`src/rtl/uart_receiver_if.sv`:
```
// Serial-line bundle between the pin-side stimulus/source and the UART receiver.
interface uart_receiver_if;
  logic       i_rx;
  logic [0:7] o_data;
  logic       o_valid;
  logic       o_framing_error;
  logic       o_busy;

  modport master (
    output i_rx,
    input  o_data, o_valid, o_framing_error, o_busy
  );

  modport slave (
    input  i_rx,
    output o_data, o_valid, o_framing_error, o_busy
  );
endinterface

```
`src/rtl/uart_receiver.sv`:
```
// 8N1 UART receiver: synchronizes the line, finds the start edge and samples at bit centres.
// Optional build macro UART_RX_MAJORITY_VOTE_EN: 2-of-3 majority over the last three s2 values.
module uart_receiver #(
  parameter int unsigned BAUD_RATE         = 10000,
  parameter int unsigned CLOCK_FREQUENCY   = 100000000,
  parameter int unsigned CYCLES_PER_SAMPLE = CLOCK_FREQUENCY / BAUD_RATE
) (
  input  logic            clk,
  input  logic            i_reset_n,
  uart_receiver_if.slave  rx_if
);

  localparam int unsigned CNT_W = 16;
  localparam int unsigned HALF  = CYCLES_PER_SAMPLE / 2;
  localparam logic [CNT_W-1:0] HALF_M1 = CNT_W'(HALF - 1);
  localparam logic [CNT_W-1:0] LAST    = CNT_W'(CYCLES_PER_SAMPLE - 1);

  typedef enum logic [1:0] {IDLE, START, DATA, STOP} state_t;

  state_t           state;
  logic [CNT_W-1:0] cycle_count;
  logic [2:0]       bit_idx;
  logic [0:7]       shift;
  logic [0:7]       data_q;
  logic             valid_q;
  logic             ferr_q;
  logic             busy_q;
  logic             s1, s2, s_prev;
  logic             sample;

`ifdef UART_RX_MAJORITY_VOTE_EN
  logic s_prev2;

  // s_prev2 only feeds the vote; it shares the synchronizer's idle-high reset
  always_ff @(posedge clk or negedge i_reset_n) begin
    if (!i_reset_n) s_prev2 <= 1'b1;
    else            s_prev2 <= s_prev;
  end

  assign sample = (s2 & s_prev) | (s2 & s_prev2) | (s_prev & s_prev2);
`else
  assign sample = s2;
`endif

  always_ff @(posedge clk or negedge i_reset_n) begin
    if (!i_reset_n) begin
      s1          <= 1'b1;
      s2          <= 1'b1;
      s_prev      <= 1'b1;
      state       <= IDLE;
      cycle_count <= '0;
      bit_idx     <= '0;
      shift       <= '0;
      data_q      <= '0;
      valid_q     <= 1'b0;
      ferr_q      <= 1'b0;
      busy_q      <= 1'b0;
    end else begin
      s1      <= rx_if.i_rx;
      s2      <= s1;
      s_prev  <= s2;
      valid_q <= 1'b0;
      ferr_q  <= 1'b0;
      case (state)
        IDLE: begin
          cycle_count <= '0;
          if (s_prev && !s2) begin
            state  <= START;
            busy_q <= 1'b1;
          end
        end
        START: begin
          if (cycle_count == HALF_M1) begin
            cycle_count <= '0;
            bit_idx     <= '0;
            if (!sample) begin
              state <= DATA;
            end else begin
              state  <= IDLE;
              busy_q <= 1'b0;
            end
          end else begin
            cycle_count <= cycle_count + CNT_W'(1);
          end
        end
        DATA: begin
          if (cycle_count == LAST) begin
            shift[bit_idx] <= sample;
            cycle_count    <= '0;
            bit_idx        <= bit_idx + 3'd1;
            if (bit_idx == 3'd7) state <= STOP;
          end else begin
            cycle_count <= cycle_count + CNT_W'(1);
          end
        end
        STOP: begin
          // Leave at the stop centre so a back-to-back start edge is not missed
          if (cycle_count == LAST) begin
            if (sample) begin
              data_q  <= shift;
              valid_q <= 1'b1;
            end else begin
              ferr_q  <= 1'b1;
            end
            state       <= IDLE;
            busy_q      <= 1'b0;
            cycle_count <= '0;
          end else begin
            cycle_count <= cycle_count + CNT_W'(1);
          end
        end
        default: state <= IDLE;
      endcase
    end
  end

  assign rx_if.o_data          = data_q;
  assign rx_if.o_valid         = valid_q;
  assign rx_if.o_framing_error = ferr_q;
  assign rx_if.o_busy          = busy_q;

endmodule
```
`src/flat_wrapper.sv`:
```
// flat-port wrapper written by rule: the top's interface ports become plain ports
module uart_receiver_flat 
#(
  parameter int unsigned BAUD_RATE         = 10000,
  parameter int unsigned CLOCK_FREQUENCY   = 100000000,
  parameter int unsigned CYCLES_PER_SAMPLE = CLOCK_FREQUENCY / BAUD_RATE
)
  (clk, i_reset_n, rx_if_i_rx, rx_if_o_data, rx_if_o_valid, rx_if_o_framing_error, rx_if_o_busy);
  uart_receiver_if rx_if_i ();
  input  logic clk;
  input  logic i_reset_n;
  input wire logic [$bits(rx_if_i.i_rx)-1:0] rx_if_i_rx;
  output wire logic [$bits(rx_if_i.o_data)-1:0] rx_if_o_data;
  output wire logic [$bits(rx_if_i.o_valid)-1:0] rx_if_o_valid;
  output wire logic [$bits(rx_if_i.o_framing_error)-1:0] rx_if_o_framing_error;
  output wire logic [$bits(rx_if_i.o_busy)-1:0] rx_if_o_busy;
  assign rx_if_i.i_rx = rx_if_i_rx;
  assign rx_if_o_data = rx_if_i.o_data;
  assign rx_if_o_valid = rx_if_i.o_valid;
  assign rx_if_o_framing_error = rx_if_i.o_framing_error;
  assign rx_if_o_busy = rx_if_i.o_busy;
  uart_receiver #(.BAUD_RATE(BAUD_RATE), .CLOCK_FREQUENCY(CLOCK_FREQUENCY), .CYCLES_PER_SAMPLE(CYCLES_PER_SAMPLE)) u_core (.clk(clk), .i_reset_n(i_reset_n), .rx_if(rx_if_i));
endmodule
```
`config.mk`:
```
export PLATFORM = asap7
export DESIGN_NAME = uart_receiver_flat
export DESIGN_NICKNAME = d
export VERILOG_FILES = /design/src/rtl/uart_receiver_if.sv /design/src/rtl/uart_receiver.sv /design/src/flat_wrapper.sv
export SDC_FILE = /design/constraint.sdc
export NUM_CORES = 1
export LEC_CHECK = 0
export BUFFER_PORTS_ARGS = -buffer_cell BUFx3_ASAP7_75t_R
export CAP_MARGIN = 20
export CORE_MARGIN = 1
export CORE_UTILIZATION = 50
export CORNER = TC
export CTS_CLUSTER_DIAMETER = 50
export DETAILED_ROUTE_END_ITERATION = 10
export PLACE_DENSITY = 0.79
export SYNTH_ARGS = -nofsm -noshare
export SYNTH_HDL_FRONTEND = slang
export SYNTH_SLANG_ARGS = --single-unit
```
`constraint.sdc`:
```
# times in ps, capacitances in fF
create_clock -name clk -period 630 [get_ports clk]
set_clock_uncertainty 20 [all_clocks]
set_input_delay 63 -clock clk [delete_from_list [all_inputs] [get_ports clk]]
set_output_delay 63 -clock clk [all_outputs]
set_load 3 [all_outputs]
```
==> results of run 1 <==
[registers in the layout (all words and copies together), names as in the netlist]
| signal | flops |
|---|---|
| u_core.state | 2 |
| u_core.s2 | 1 |
| u_core.s1 | 1 |
| u_core.cycle_count | 16 |
| u_core.s_prev | 1 |
| u_core.rx_if.o_valid | 1 |
| u_core.rx_if.o_busy | 1 |
| u_core.bit_idx | 3 |
| u_core.rx_if.o_data | 8 |
| u_core.rx_if.o_framing_error | 1 |
| u_core.shift | 8 |
[layer usage]
layer	routed length [um]	vias to the layer above	GRT usage, %
M7	0	-	0
M6	0	0	0
M5	9	0	1.77
M1	-	762	-
M4	36	11	2.15
M3	222	83	11.4
M2	185	1084	15.1
[cells in the mapped netlist (4+ instances only)]
cell,count,area (um2)
DFFASRHQNx1_ASAP7_75t_R,43,16.3
INVx1_ASAP7_75t_R,24,1.05
NAND2x1_ASAP7_75t_R,23,2.01
AND3x1_ASAP7_75t_R,13,1.14
OR3x1_ASAP7_75t_R,13,1.14
AND2x2_ASAP7_75t_R,11,0.962
OA21x2_ASAP7_75t_R,10,1.02
OR4x1_ASAP7_75t_R,10,1.02
OAI21x1_ASAP7_75t_R,9,1.05
AND4x1_ASAP7_75t_R,6,0.612
BUFx2_ASAP7_75t_R,6,0.437
OR2x2_ASAP7_75t_R,5,0.437
NOR2x1_ASAP7_75t_R,4,0.350
OR5x1_ASAP7_75t_R,4,0.467
XOR2x2_ASAP7_75t_R,4,0.642
[layout make-up]
class	count	area [um2]
fillers	340	23.6
flip-flops and latches	43	16.3
multi-input cells	128	12.9
tie cells	43	1.88
well taps	56	1.63
repair buffers	15	1.28
inverters	24	1.05
clock buffers	5	0.365
clock inverters	3	0.233
[power by group]
part / internal (mW) / leakage (nW) / total [mW] / switching [mW]
Sequential: 0.0614 / 6.40 / 0.0713 / 0.00998
Clock: 0.0102 / 0.597 / 0.0373 / 0.0271
Combinational: 0.0197 / 17.9 / 0.0412 / 0.0215
[stage by stage]
| step | utilization, % | area [um2] | setup WS, ps |
|---|---|---|---|
| floorplan | - | 32.9 | 296 |
| detailed placement | 58.9 | 34.9 | 275 |
| global placement | 58.9 | 34.9 | 278 |
| CTS | 60.1 | 35.6 | 270 |
| finish | 60.1 | 35.6 | 269 |
| global route | 60.1 | 35.6 | 259 |
[kinds of logic (layout without fill, tap and decap cells)]
family                    count (synthesis)  in the layout  synth area share [%]
and+or+nand+nor                          96             96                  29.3
DFF                                      43             43                  52.4
buffers and inverters                    34             47                  6.09
AOI/OAI and AO/OA                        28             28                  10.0
xor gates and xnor gates                  4              4                  2.06
other                                     1             43                 0.141
[worst max-delay path: stages (launching register included)]
cell                     delay [ps]
DFFASRHQNx1_ASAP7_75t_R          82
OR4x1_ASAP7_75t_R                70
OR4x1_ASAP7_75t_R                65
OR5x1_ASAP7_75t_R                54
XOR2x2_ASAP7_75t_R               35
AND2x2_ASAP7_75t_R               19
[final timing paths]
check	start	slack (ps)	end	cells after the start
worst max-delay path	u_core.cycle_count[0]$_DFF_PN0_	269	u_core.cycle_count[15]$_DFF_PN0_	5
worst min-delay path	i_reset_n	-6	u_core.shift[3]$_DFFE_PN0P_	1
worst max register to register	u_core.cycle_count[0]$_DFF_PN0_	269	u_core.cycle_count[15]$_DFF_PN0_	5
worst min register to register	u_core.s1$_DFF_PN1_	26	u_core.s2$_DFF_PN1_	1
max in group asynchronous	i_reset_n	534	u_core.s_prev$_DFF_PN1_	1
min in group clk	rx_if_i_rx	13	u_core.s1$_DFF_PN1_	3
[what timing repair did]
action | 4_1_cts | 5_1_grt
endpoints found under the hold margin | 1 | 0
hold buffers | 2 | 0
setup buffers | 0 | 0
==> results.md, run 1 <==
- Cell at the root of the clock tree: BUFx2_ASAP7_75t_R
- Most used cells in the layout excluding fill and tap cells: DFFASRHQNx1_ASAP7_75t_R, TIEHIx1_ASAP7_75t_R, INVx1_ASAP7_75t_R, NAND2x1_ASAP7_75t_R
- Area of the core: 59.2 um2
- Mapped Area: 31.1 um2
- Layout overhead on the synthesized area: 14.5%
- Power per unit of standard cell area: 4210 nW/um2
- Total number of placement rows: 28
- Total negative setup slack: 0 ps
- Synthesis-stage register bit count: 43
- Worst Setup Start Kind: flip-flop
- Classification of the worst setup path: reg2reg
- Number of vias per cell: 6.12
- Max Cap Viol: 0
- Clock latency on the worst-skew pair: 56 ps
- Detailed Route Iter0 Violations: 61
- Number of library cell types mapped by synthesis: 27
- DR vias: 1940
- Slew HR: 55.1%
- Setup repair after global routing missed its margin: no
- Residual DRC: 0
- Cell count after placement: 307
- Gate Count Post-Synth: 206
- Share of post-route cells with drive strength above 1: 21.5%
- Routability congestion estimate from global placement: 0.500
- Count of TritonRoute iterations in the first routing pass: 3
- Classification of the worst-slack hold path: in2async
- Number of inserted diodes: 0
- Setup violators final: 0
- Total Die Area: 97.7 um2
- Count of H-tree levels built during CTS: 2
- Critical Path Fanout Max: 9
- Result of the run: finished with violations
- Post-cts sizing count: 0
- Count of warnings emitted by yosys: 1
- Total CTS buffers: 5
- Synth Area per Inst: 0.151 um2
- Drt total wl: 454 um
- HPWL Detailed: 328 um
- Worst endpoint data arrival time: 381 ps
- Count of final max-slew check failures: 0
- Share of the clock period used by the worst path after layout: 57.3%
- WHS: -6.20 ps
- Async SR Flop Fraction: 100%
- Top achievable clock speed: 2770 MHz
- Initial core utilization: 52.5%
- Nature of the critical path endpoint: flip-flop
- Final critical path time including I/O delays and setup: 361 ps
- Slew @ Worst Pin: 144 ps
- Overall die height: 9.89 um
- Leftover overflow at the end of global routing: 0
- Primary FF master, synth: DFFASRHQNx1_ASAP7_75t_R
- Maximum number of pins on one net before global-route repair: 44
- Failing checks: negative hold slack
- Post-layout instance count excluding filler cells: 317
- Number of global-route vias before repair: 1769
- Count of clock tree sinks: 43
- Required time at the worst-slack endpoint: 650 ps
- Port-buffer cells: 13
- IR Drop Worst-Case VDD: 1.42 mV
- Wire length of the first global-routing pass: 795 um
- Clock edge transition at the registers on the reported setup and hold paths: 39 ps
- DR WL/cell: 1.43 um
- Clock tree from TritonCTS: done
- Layout Nets: 263
- Tot Pwr: 150 uW
- Max Buffers Root-to-Sink: 2
- Number of placed I/O pins: 14
- Cell leakage power: 24.9 nW
- Seq/Total Area, Yosys: 52.4%
- All-layer global routing usage: 6.18%
- Final Hold Fails: 9
- Die span in x: 9.89 um
- Count of antenna-violating nets left after detailed routing: 0
Note: power is estimated with default switching activity, not from simulation.
==> run 2, diff against run 1 <==
--- a/config.mk
+++ b/config.mk
@@ -12,7 +12,7 @@
 export CORNER = TC
 export CTS_CLUSTER_DIAMETER = 50
 export DETAILED_ROUTE_END_ITERATION = 10
-export PLACE_DENSITY = 0.79
+export PLACE_DENSITY = 0.81
 export SYNTH_ARGS = -nofsm -noshare
 export SYNTH_HDL_FRONTEND = slang
 export SYNTH_SLANG_ARGS = --single-unit
==> constraint.sdc (replaced) <==
# times in ps, capacitances in fF
create_clock -name clk -period 295 [get_ports clk]
set_clock_uncertainty 20 [all_clocks]
set_input_delay 29.5 -clock clk [delete_from_list [all_inputs] [get_ports clk]]
set_output_delay 29.5 -clock clk [all_outputs]
set_load 3 [all_outputs]
==> results.md, run 2 (synthesis gave the netlist of run 1 again) <==
- Flop2flop setup slack: -23 ps (-292 ps)
- Largest stage delay on the critical path: 74 ps (-8 ps)
- Count of antenna-violating nets left after detailed routing: 0 (unchanged)
- Cell at the root of the clock tree: BUFx2_ASAP7_75t_R
- Residual DRC: 0 (unchanged)
- Leftover overflow at the end of global routing: 0 (unchanged)
- Path depth of the worst reg2reg path: 6 (+1)
- Total number of placement rows: 28 (unchanged)
- Classification of the worst-slack hold path: in2reg
- Die span in x: 9.89 um (unchanged)
- Number of vias per cell: 6.11 (-0.21%)
- Area of the core: 59.2 um2 (unchanged)
- Slew @ Worst Pin: 186 ps (+42.4 ps)
- Worst Setup Start Kind: flip-flop
- Top achievable clock speed: 3140 MHz (+13%)
- Hold EP: u_core.s1$_DFF_PN1_
- DR WL/cell: 1.48 um (+3.7%)
- Slowest CP cell: DFFASRHQNx1_ASAP7_75t_R
- Count of H-tree levels built during CTS: 2 (unchanged)
- Cell leakage power: 33.4 nW (+34%)
- Failing checks: negative setup slack
- Clock latency on the worst-skew pair: 56 ps (about the same)
- Setup repair after global routing missed its margin: yes
- Worst hold stages: 5
- Layout Nets: 301 (+14%)
- Sum of M4 wire segment lengths after detailed routing: 53 um (+47%)
- Count of final max-slew check failures: 0 (unchanged)
- Clock tree from TritonCTS: done
- Total CTS buffers: 5 (unchanged)
- Count of clock tree sinks: 43 (unchanged)
- Max Cap Viol: 0 (unchanged)
- Nature of the critical path endpoint: flip-flop
- Fin area: 39.7 um2 (+12%)
- Required time at the worst-slack endpoint: 329 ps (-321 ps)
- Routability congestion estimate from global placement: 0.499 (-0.18%)
- Final standard cell utilization of the core: 67.1% (+6.9 points)
- Worst endpoint data arrival time: 352 ps (-28 ps)
- Number of inserted diodes: 0 (unchanged)
- Overall die height: 9.89 um (unchanged)
- All-layer global routing usage: 6.60% (+0.42 points)
- Drt total wl: 527 um (+16%)
- Post-Place Setup Slack: -34.9 ps (-310 ps)
- Post-route worst setup slack: -23.2 ps (-292 ps)
- DR vias: 2168 (+12%)
- Total Die Area: 97.7 um2 (unchanged)
- Post-route M2 wirelength: 198 um (+7.0%)
- Clock edge transition at the registers on the reported setup and hold paths: 39 ps (about the same)
- Start of the worst register-to-register path: u_core.cycle_count[2]$_DFF_PN0_
- Final Hold Fails: 0 (-9)
- Hold_sp: rx_if_i_rx
- Number of global-route vias before repair: 1914 (+8.2%)
- Slew HR: 41.8% (-13 points)
- Setup violators final: 18 (+18)
- Critical Path Fanout Max: 4 (-5)
- Most prevalent standard cell on the critical path: OR3x1_ASAP7_75t_R
- Count of TritonRoute iterations in the first routing pass: 2 (-1)
- Power per unit of standard cell area: 9440 nW/um2 (+120%)
- List of cells traversed by the critical path: OR4x1 -> OR3x1 -> BUFx3 -> OR5x1 -> OR3x1 -> AND2x2
- HPWL Detailed: 363 um (+11%)
- Routed M3 length: 265 um (+19%)
- Worst R2R End: u_core.shift[6]$_DFFE_PN0P_
- IR Drop Worst-Case VDD: 2.71 mV (+91%)
- Detailed Route Iter0 Violations: 20 (-67%)
- Max Buffers Root-to-Sink: 2 (unchanged)
- Cell area reported after detailed placement: 37.2 um2 (+6.6%)
- Most used cells in the layout excluding fill and tap cells: DFFASRHQNx1_ASAP7_75t_R, TIEHIx1_ASAP7_75t_R, BUFx3_ASAP7_75t_R, INVx1_ASAP7_75t_R, NAND2x1_ASAP7_75t_R
- Wire length of the first global-routing pass: 841 um (+5.8%)
- Initial core utilization: 52.5% (unchanged)
- Share of post-route cells with drive strength above 1: 32.8% (+11 points)
- Final critical path time including I/O delays and setup: 318 ps (-42.6 ps)
- Result of the run: finished with violations
- Layout overhead on the synthesized area: 27.7%
- Number of placed I/O pins: 14 (unchanged)
- Register bank with the most flops: u_core.cycle_count
- Port-buffer cells: 13 (unchanged)
- Max FFs per register: 16 (unchanged)
- Classification of the worst setup path: reg2reg
- Share of the clock period used by the worst path after layout: 108% (+51 points)
- Maximum number of pins on one net before global-route repair: 44 (unchanged)
run 2: layout make-up:
type,instances,area (um2)
Sequential cell,43,16.3
Fill cell,291,19.5
Clock inverter,1,0.0729
Inverter,24,1.05
Tie cell,43,1.88
Multi-Input combinational cell,128,13.1
Clock buffer,7,0.744
Timing Repair Buffer,53,4.90
Tap cell,56,1.63
run 2: worst max-delay path by stage:
stage                                                from                                to  slack [ps]
after floorplan           u_core.cycle_count[0]$_DFF_PN0_  u_core.cycle_count[15]$_DFF_PN0_         -39
after global placement    u_core.cycle_count[0]$_DFF_PN0_       u_core.shift[2]$_DFFE_PN0P_         -30
after detailed placement  u_core.cycle_count[0]$_DFF_PN0_       u_core.shift[6]$_DFFE_PN0P_         -35
after CTS                 u_core.cycle_count[2]$_DFF_PN0_  u_core.cycle_count[15]$_DFF_PN0_         -20
after global routing      u_core.cycle_count[2]$_DFF_PN0_  u_core.cycle_count[15]$_DFF_PN0_         -27
final                     u_core.cycle_count[2]$_DFF_PN0_       u_core.shift[6]$_DFFE_PN0P_         -23
run 2: per-stage QoR:
step	hold slack [ps]	setup TNS (ps)	instances	power, mW
after CTS	11.5	-134	350	0.372
after global routing	10.0	-360	355	0.388
final	13.4	-221	355	0.375
after floorplan	-17.2	-278	248	0.235
after detailed placement	13.6	-402	332	0.264
after global placement	13.6	-325	332	0.263
run 2: worst max-delay path, delay by kind of cell (launching register included):
kind,cells,cell delay [ps]
buf+inv,1,24
flops,1,74
simple gates,5,200
run 2: timing repair:
action,CTS,global route
hold buffers,6,0
pin swaps,10,16
setup buffers,4,4
setup endpoints to repair,27,34
resized for setup,4,8
gates cloned,0,2
hold endpoints to repair,44,0
run 2: report_power, final:
part	total [mW]	switching [mW]	internal, mW
logic	0.133	0.0652	0.0673
registers	0.144	0.0116	0.132
clock network	0.0986	0.0545	0.0441
total	0.375	0.131	0.244
run 2: per-layer routing:
layer,share of wire (%),GRT usage (%)
M7,0,0
M5,1.5,1.72
M3,50,13.5
M4,10,2.07
M6,0,0
M2,38,14.8
==> run 3, diff against run 2 <==
==> constraint.sdc (replaced) <==
# times in ps, capacitances in fF
create_clock -name clk -period 260 [get_ports clk]
set_clock_uncertainty 20 [all_clocks]
set_input_delay 26 -clock clk [delete_from_list [all_inputs] [get_ports clk]]
set_output_delay 26 -clock clk [all_outputs]
set_load 3 [all_outputs]
==> results.md, run 3 (synthesis gave the netlist of run 1 again) <==
- Result of the run: finished with violations
- Failing checks: negative setup slack
- Count of clock tree sinks: 43 (unchanged)
- Total Die Area: 97.7 um2 (unchanged)
- Cell at the root of the clock tree: BUFx2_ASAP7_75t_R
- Maximum number of pins on one net before global-route repair: 27 (-39%)
- Wire length of the first global-routing pass: 937 um (+11%)
- Count of final max-slew check failures: 0 (unchanged)
- Worst endpoint data arrival time: 330 ps (-23 ps)
- Number of inserted diodes: 0 (unchanged)
- Most common library cell in the layout ignoring fill and taps: BUFx3_ASAP7_75t_R
- Critical Path Start: u_core.cycle_count[1]$_DFF_PN0_
- Cell leakage power: 36.4 nW (+8.8%)
- Max FFs per register: 16 (unchanged)
- Share of post-route cells with drive strength above 1: 37.3% (+4.6 points)
- Required time at the worst-slack endpoint: 280 ps (-49 ps)
- Count of TritonRoute iterations in the first routing pass: 3 (+1)
- Count of H-tree levels built during CTS: 2 (unchanged)
- Routed M3 length: 313 um (+18%)
- Top achievable clock speed: 3230 MHz (+2.7%)
- DR WL/cell: 1.55 um (+4.3%)
- Detailed Route Iter0 Violations: 27 (+35%)
- Post-Place Setup Slack: -51.6 ps (-16.7 ps)
- Number of global-route vias before repair: 2067 (+8.0%)
- Total CTS buffers: 5 (unchanged)
- Post-route worst setup slack: -49.8 ps (-26.6 ps)
- Highest routed layer: M5
- Number of vias per cell: 6.05 (-0.87%)
- Initial core utilization: 52.5% (unchanged)
- IR Drop Worst-Case VDD: 3.45 mV (+27%)
- Sum of M4 wire segment lengths after detailed routing: 57 um (+7.5%)
- Tot Pwr: 460 uW (+23%)
- Setup repair after global routing missed its margin: yes
- Critical Path Fanout Max: 5 (+1)
- HPWL Detailed: 390 um (+7.5%)
- Drt total wl: 576 um (+9.3%)
- Layout fillers: 298 (+2.4%)
- Residual DRC: 0 (unchanged)
- Overall die height: 9.89 um (unchanged)
- Register bank with the most flops: u_core.cycle_count
- Number of placed I/O pins: 14 (unchanged)
- Max Cap Viol: 0 (unchanged)
- Layout overhead on the synthesized area: 34.2%
- Start of the worst register-to-register path: u_core.cycle_count[1]$_DFF_PN0_
- Total number of placement rows: 28 (unchanged)
- Most used cells in the layout excluding fill and tap cells: BUFx3_ASAP7_75t_R, DFFASRHQNx1_ASAP7_75t_R, TIEHIx1_ASAP7_75t_R, INVx1_ASAP7_75t_R, NAND2x1_ASAP7_75t_R
- Slew @ Worst Pin: 118 ps (-68.1 ps)
- All-layer global routing usage: 7.45% (+0.85 points)
- Classification of the worst setup path: reg2reg
- Clock tree from TritonCTS: done
- Routability congestion estimate from global placement: 0.533 (+6.9%)
- Clock latency on the worst-skew pair: 55 ps (about the same)
- Worst Setup Start Kind: flip-flop
- Final Hold Fails: 0 (unchanged)
- Leftover overflow at the end of global routing: 0 (unchanged)
- Count of antenna-violating nets left after detailed routing: 0 (unchanged)
- Port-buffer cells: 13 (unchanged)
- Classification of the worst-slack hold path: in2async
- Layout Nets: 318 (+5.6%)
- Area of the core: 59.2 um2 (unchanged)
- Post-route M2 wirelength: 195 um (-1.5%)
- Share of the clock period used by the worst path after layout: 119% (+11 points)
- Die span in x: 9.89 um (unchanged)
- Setup violators final: 39 (+21)
- Final critical path time including I/O delays and setup: 310 ps (-8.35 ps)
- Max Buffers Root-to-Sink: 2 (unchanged)
- Nature of the critical path endpoint: flip-flop
- Power per unit of standard cell area: 11000 nW/um2 (+17%)
- Clock edge transition at the registers on the reported setup and hold paths: 39 ps (about the same)
- Slew HR: 63.1% (+21 points)
- DR vias: 2252 (+3.9%)
[run 3: cell types whose count changed in the layout (fill, tap and decap cells not counted), moves of 2 or more]
cell                previous run  this run
AND2x2_ASAP7_75t_R            11         7
AND2x4_ASAP7_75t_R             2         6
AND5x1_ASAP7_75t_R             3         1
AND5x2_ASAP7_75t_R             0         2
BUFx2_ASAP7_75t_R             11        13
BUFx3_ASAP7_75t_R             41        56
[run 3: final timing paths]
| check | slack [ps] | end | cells after the start |
|---|---|---|---|
| setup reg to reg | -50 | u_core.cycle_count[15]$_DFF_PN0_ | 5 |
| hold reg to reg | 25 | u_core.s2$_DFF_PN1_ | 1 |
| hold / removal | 6 | u_core.cycle_count[0]$_DFF_PN0_ | 5 |
| max in group asynchronous | 135 | u_core.s_prev$_DFF_PN1_ | 5 |
| setup / recovery | -50 | u_core.cycle_count[15]$_DFF_PN0_ | 5 |
| min in group clk | 12 | u_core.s1$_DFF_PN1_ | 5 |
[run 3: stage by stage]
stage	util (%)	std cells	setup TNS [ps]	hold slack (ps)	cell area (um2)
final	70.5	372	-1292	5.77	41.7
after global placement	64.3	342	-1143	10.1	38.0
after floorplan	-	248	-1325	-20.7	33.0
after global routing	70.5	372	-1588	2.91	41.7
after detailed placement	64.3	342	-1256	10.1	38.0
after CTS	69.8	370	-1444	6.83	41.3
[run 3: layer usage]
| metal | global-route usage [%] | vias to the layer above |
|---|---|---|
| M1 | - | 872 |
| M2 | 16.2 | 1233 |
| M3 | 15.8 | 137 |
| M4 | 2.44 | 10 |
| M5 | 1.77 | 0 |
| M6 | 0 | 0 |
| M7 | 0 | - |
[run 3: what timing repair did]
item	in CTS	in global routing
setup buffers	9	3
endpoints found under the hold margin	27	0
gates resized for setup	16	5
setup endpoints to repair	40	40
pin swaps	24	17
hold buffers	8	0
cloned	3	0
[run 3: area by class of cell]
cell class	count	area, um2	area share (%)
Clock buffer	7	0.714	1.71
Clock inverter	1	0.0875	0.210
Inverter	24	1.05	2.52
Multi-Input combinational cell	128	13.7	32.9
Sequential cell	43	16.3	39.1
Tap cell	56	1.63	3.91
Tie cell	43	1.88	4.51
Timing Repair Buffer	70	6.33	15.2
[run 3: worst max-delay path, cell delays in order (launching register included)]
cell and delay [ps]:
DFFASRHQNx1_ASAP7_75t_R 68, OR4x1_ASAP7_75t_R 52, OR4x1_ASAP7_75t_R 54, OR5x1_ASAP7_75t_R 46, XOR2x2_ASAP7_75t_R 34, AND2x2_ASAP7_75t_R 19
[run 3: report_power, final]
group	internal, mW	switching, mW
clock	0.0472	0.0623
combinational	0.104	0.0841
sequential	0.150	0.0132
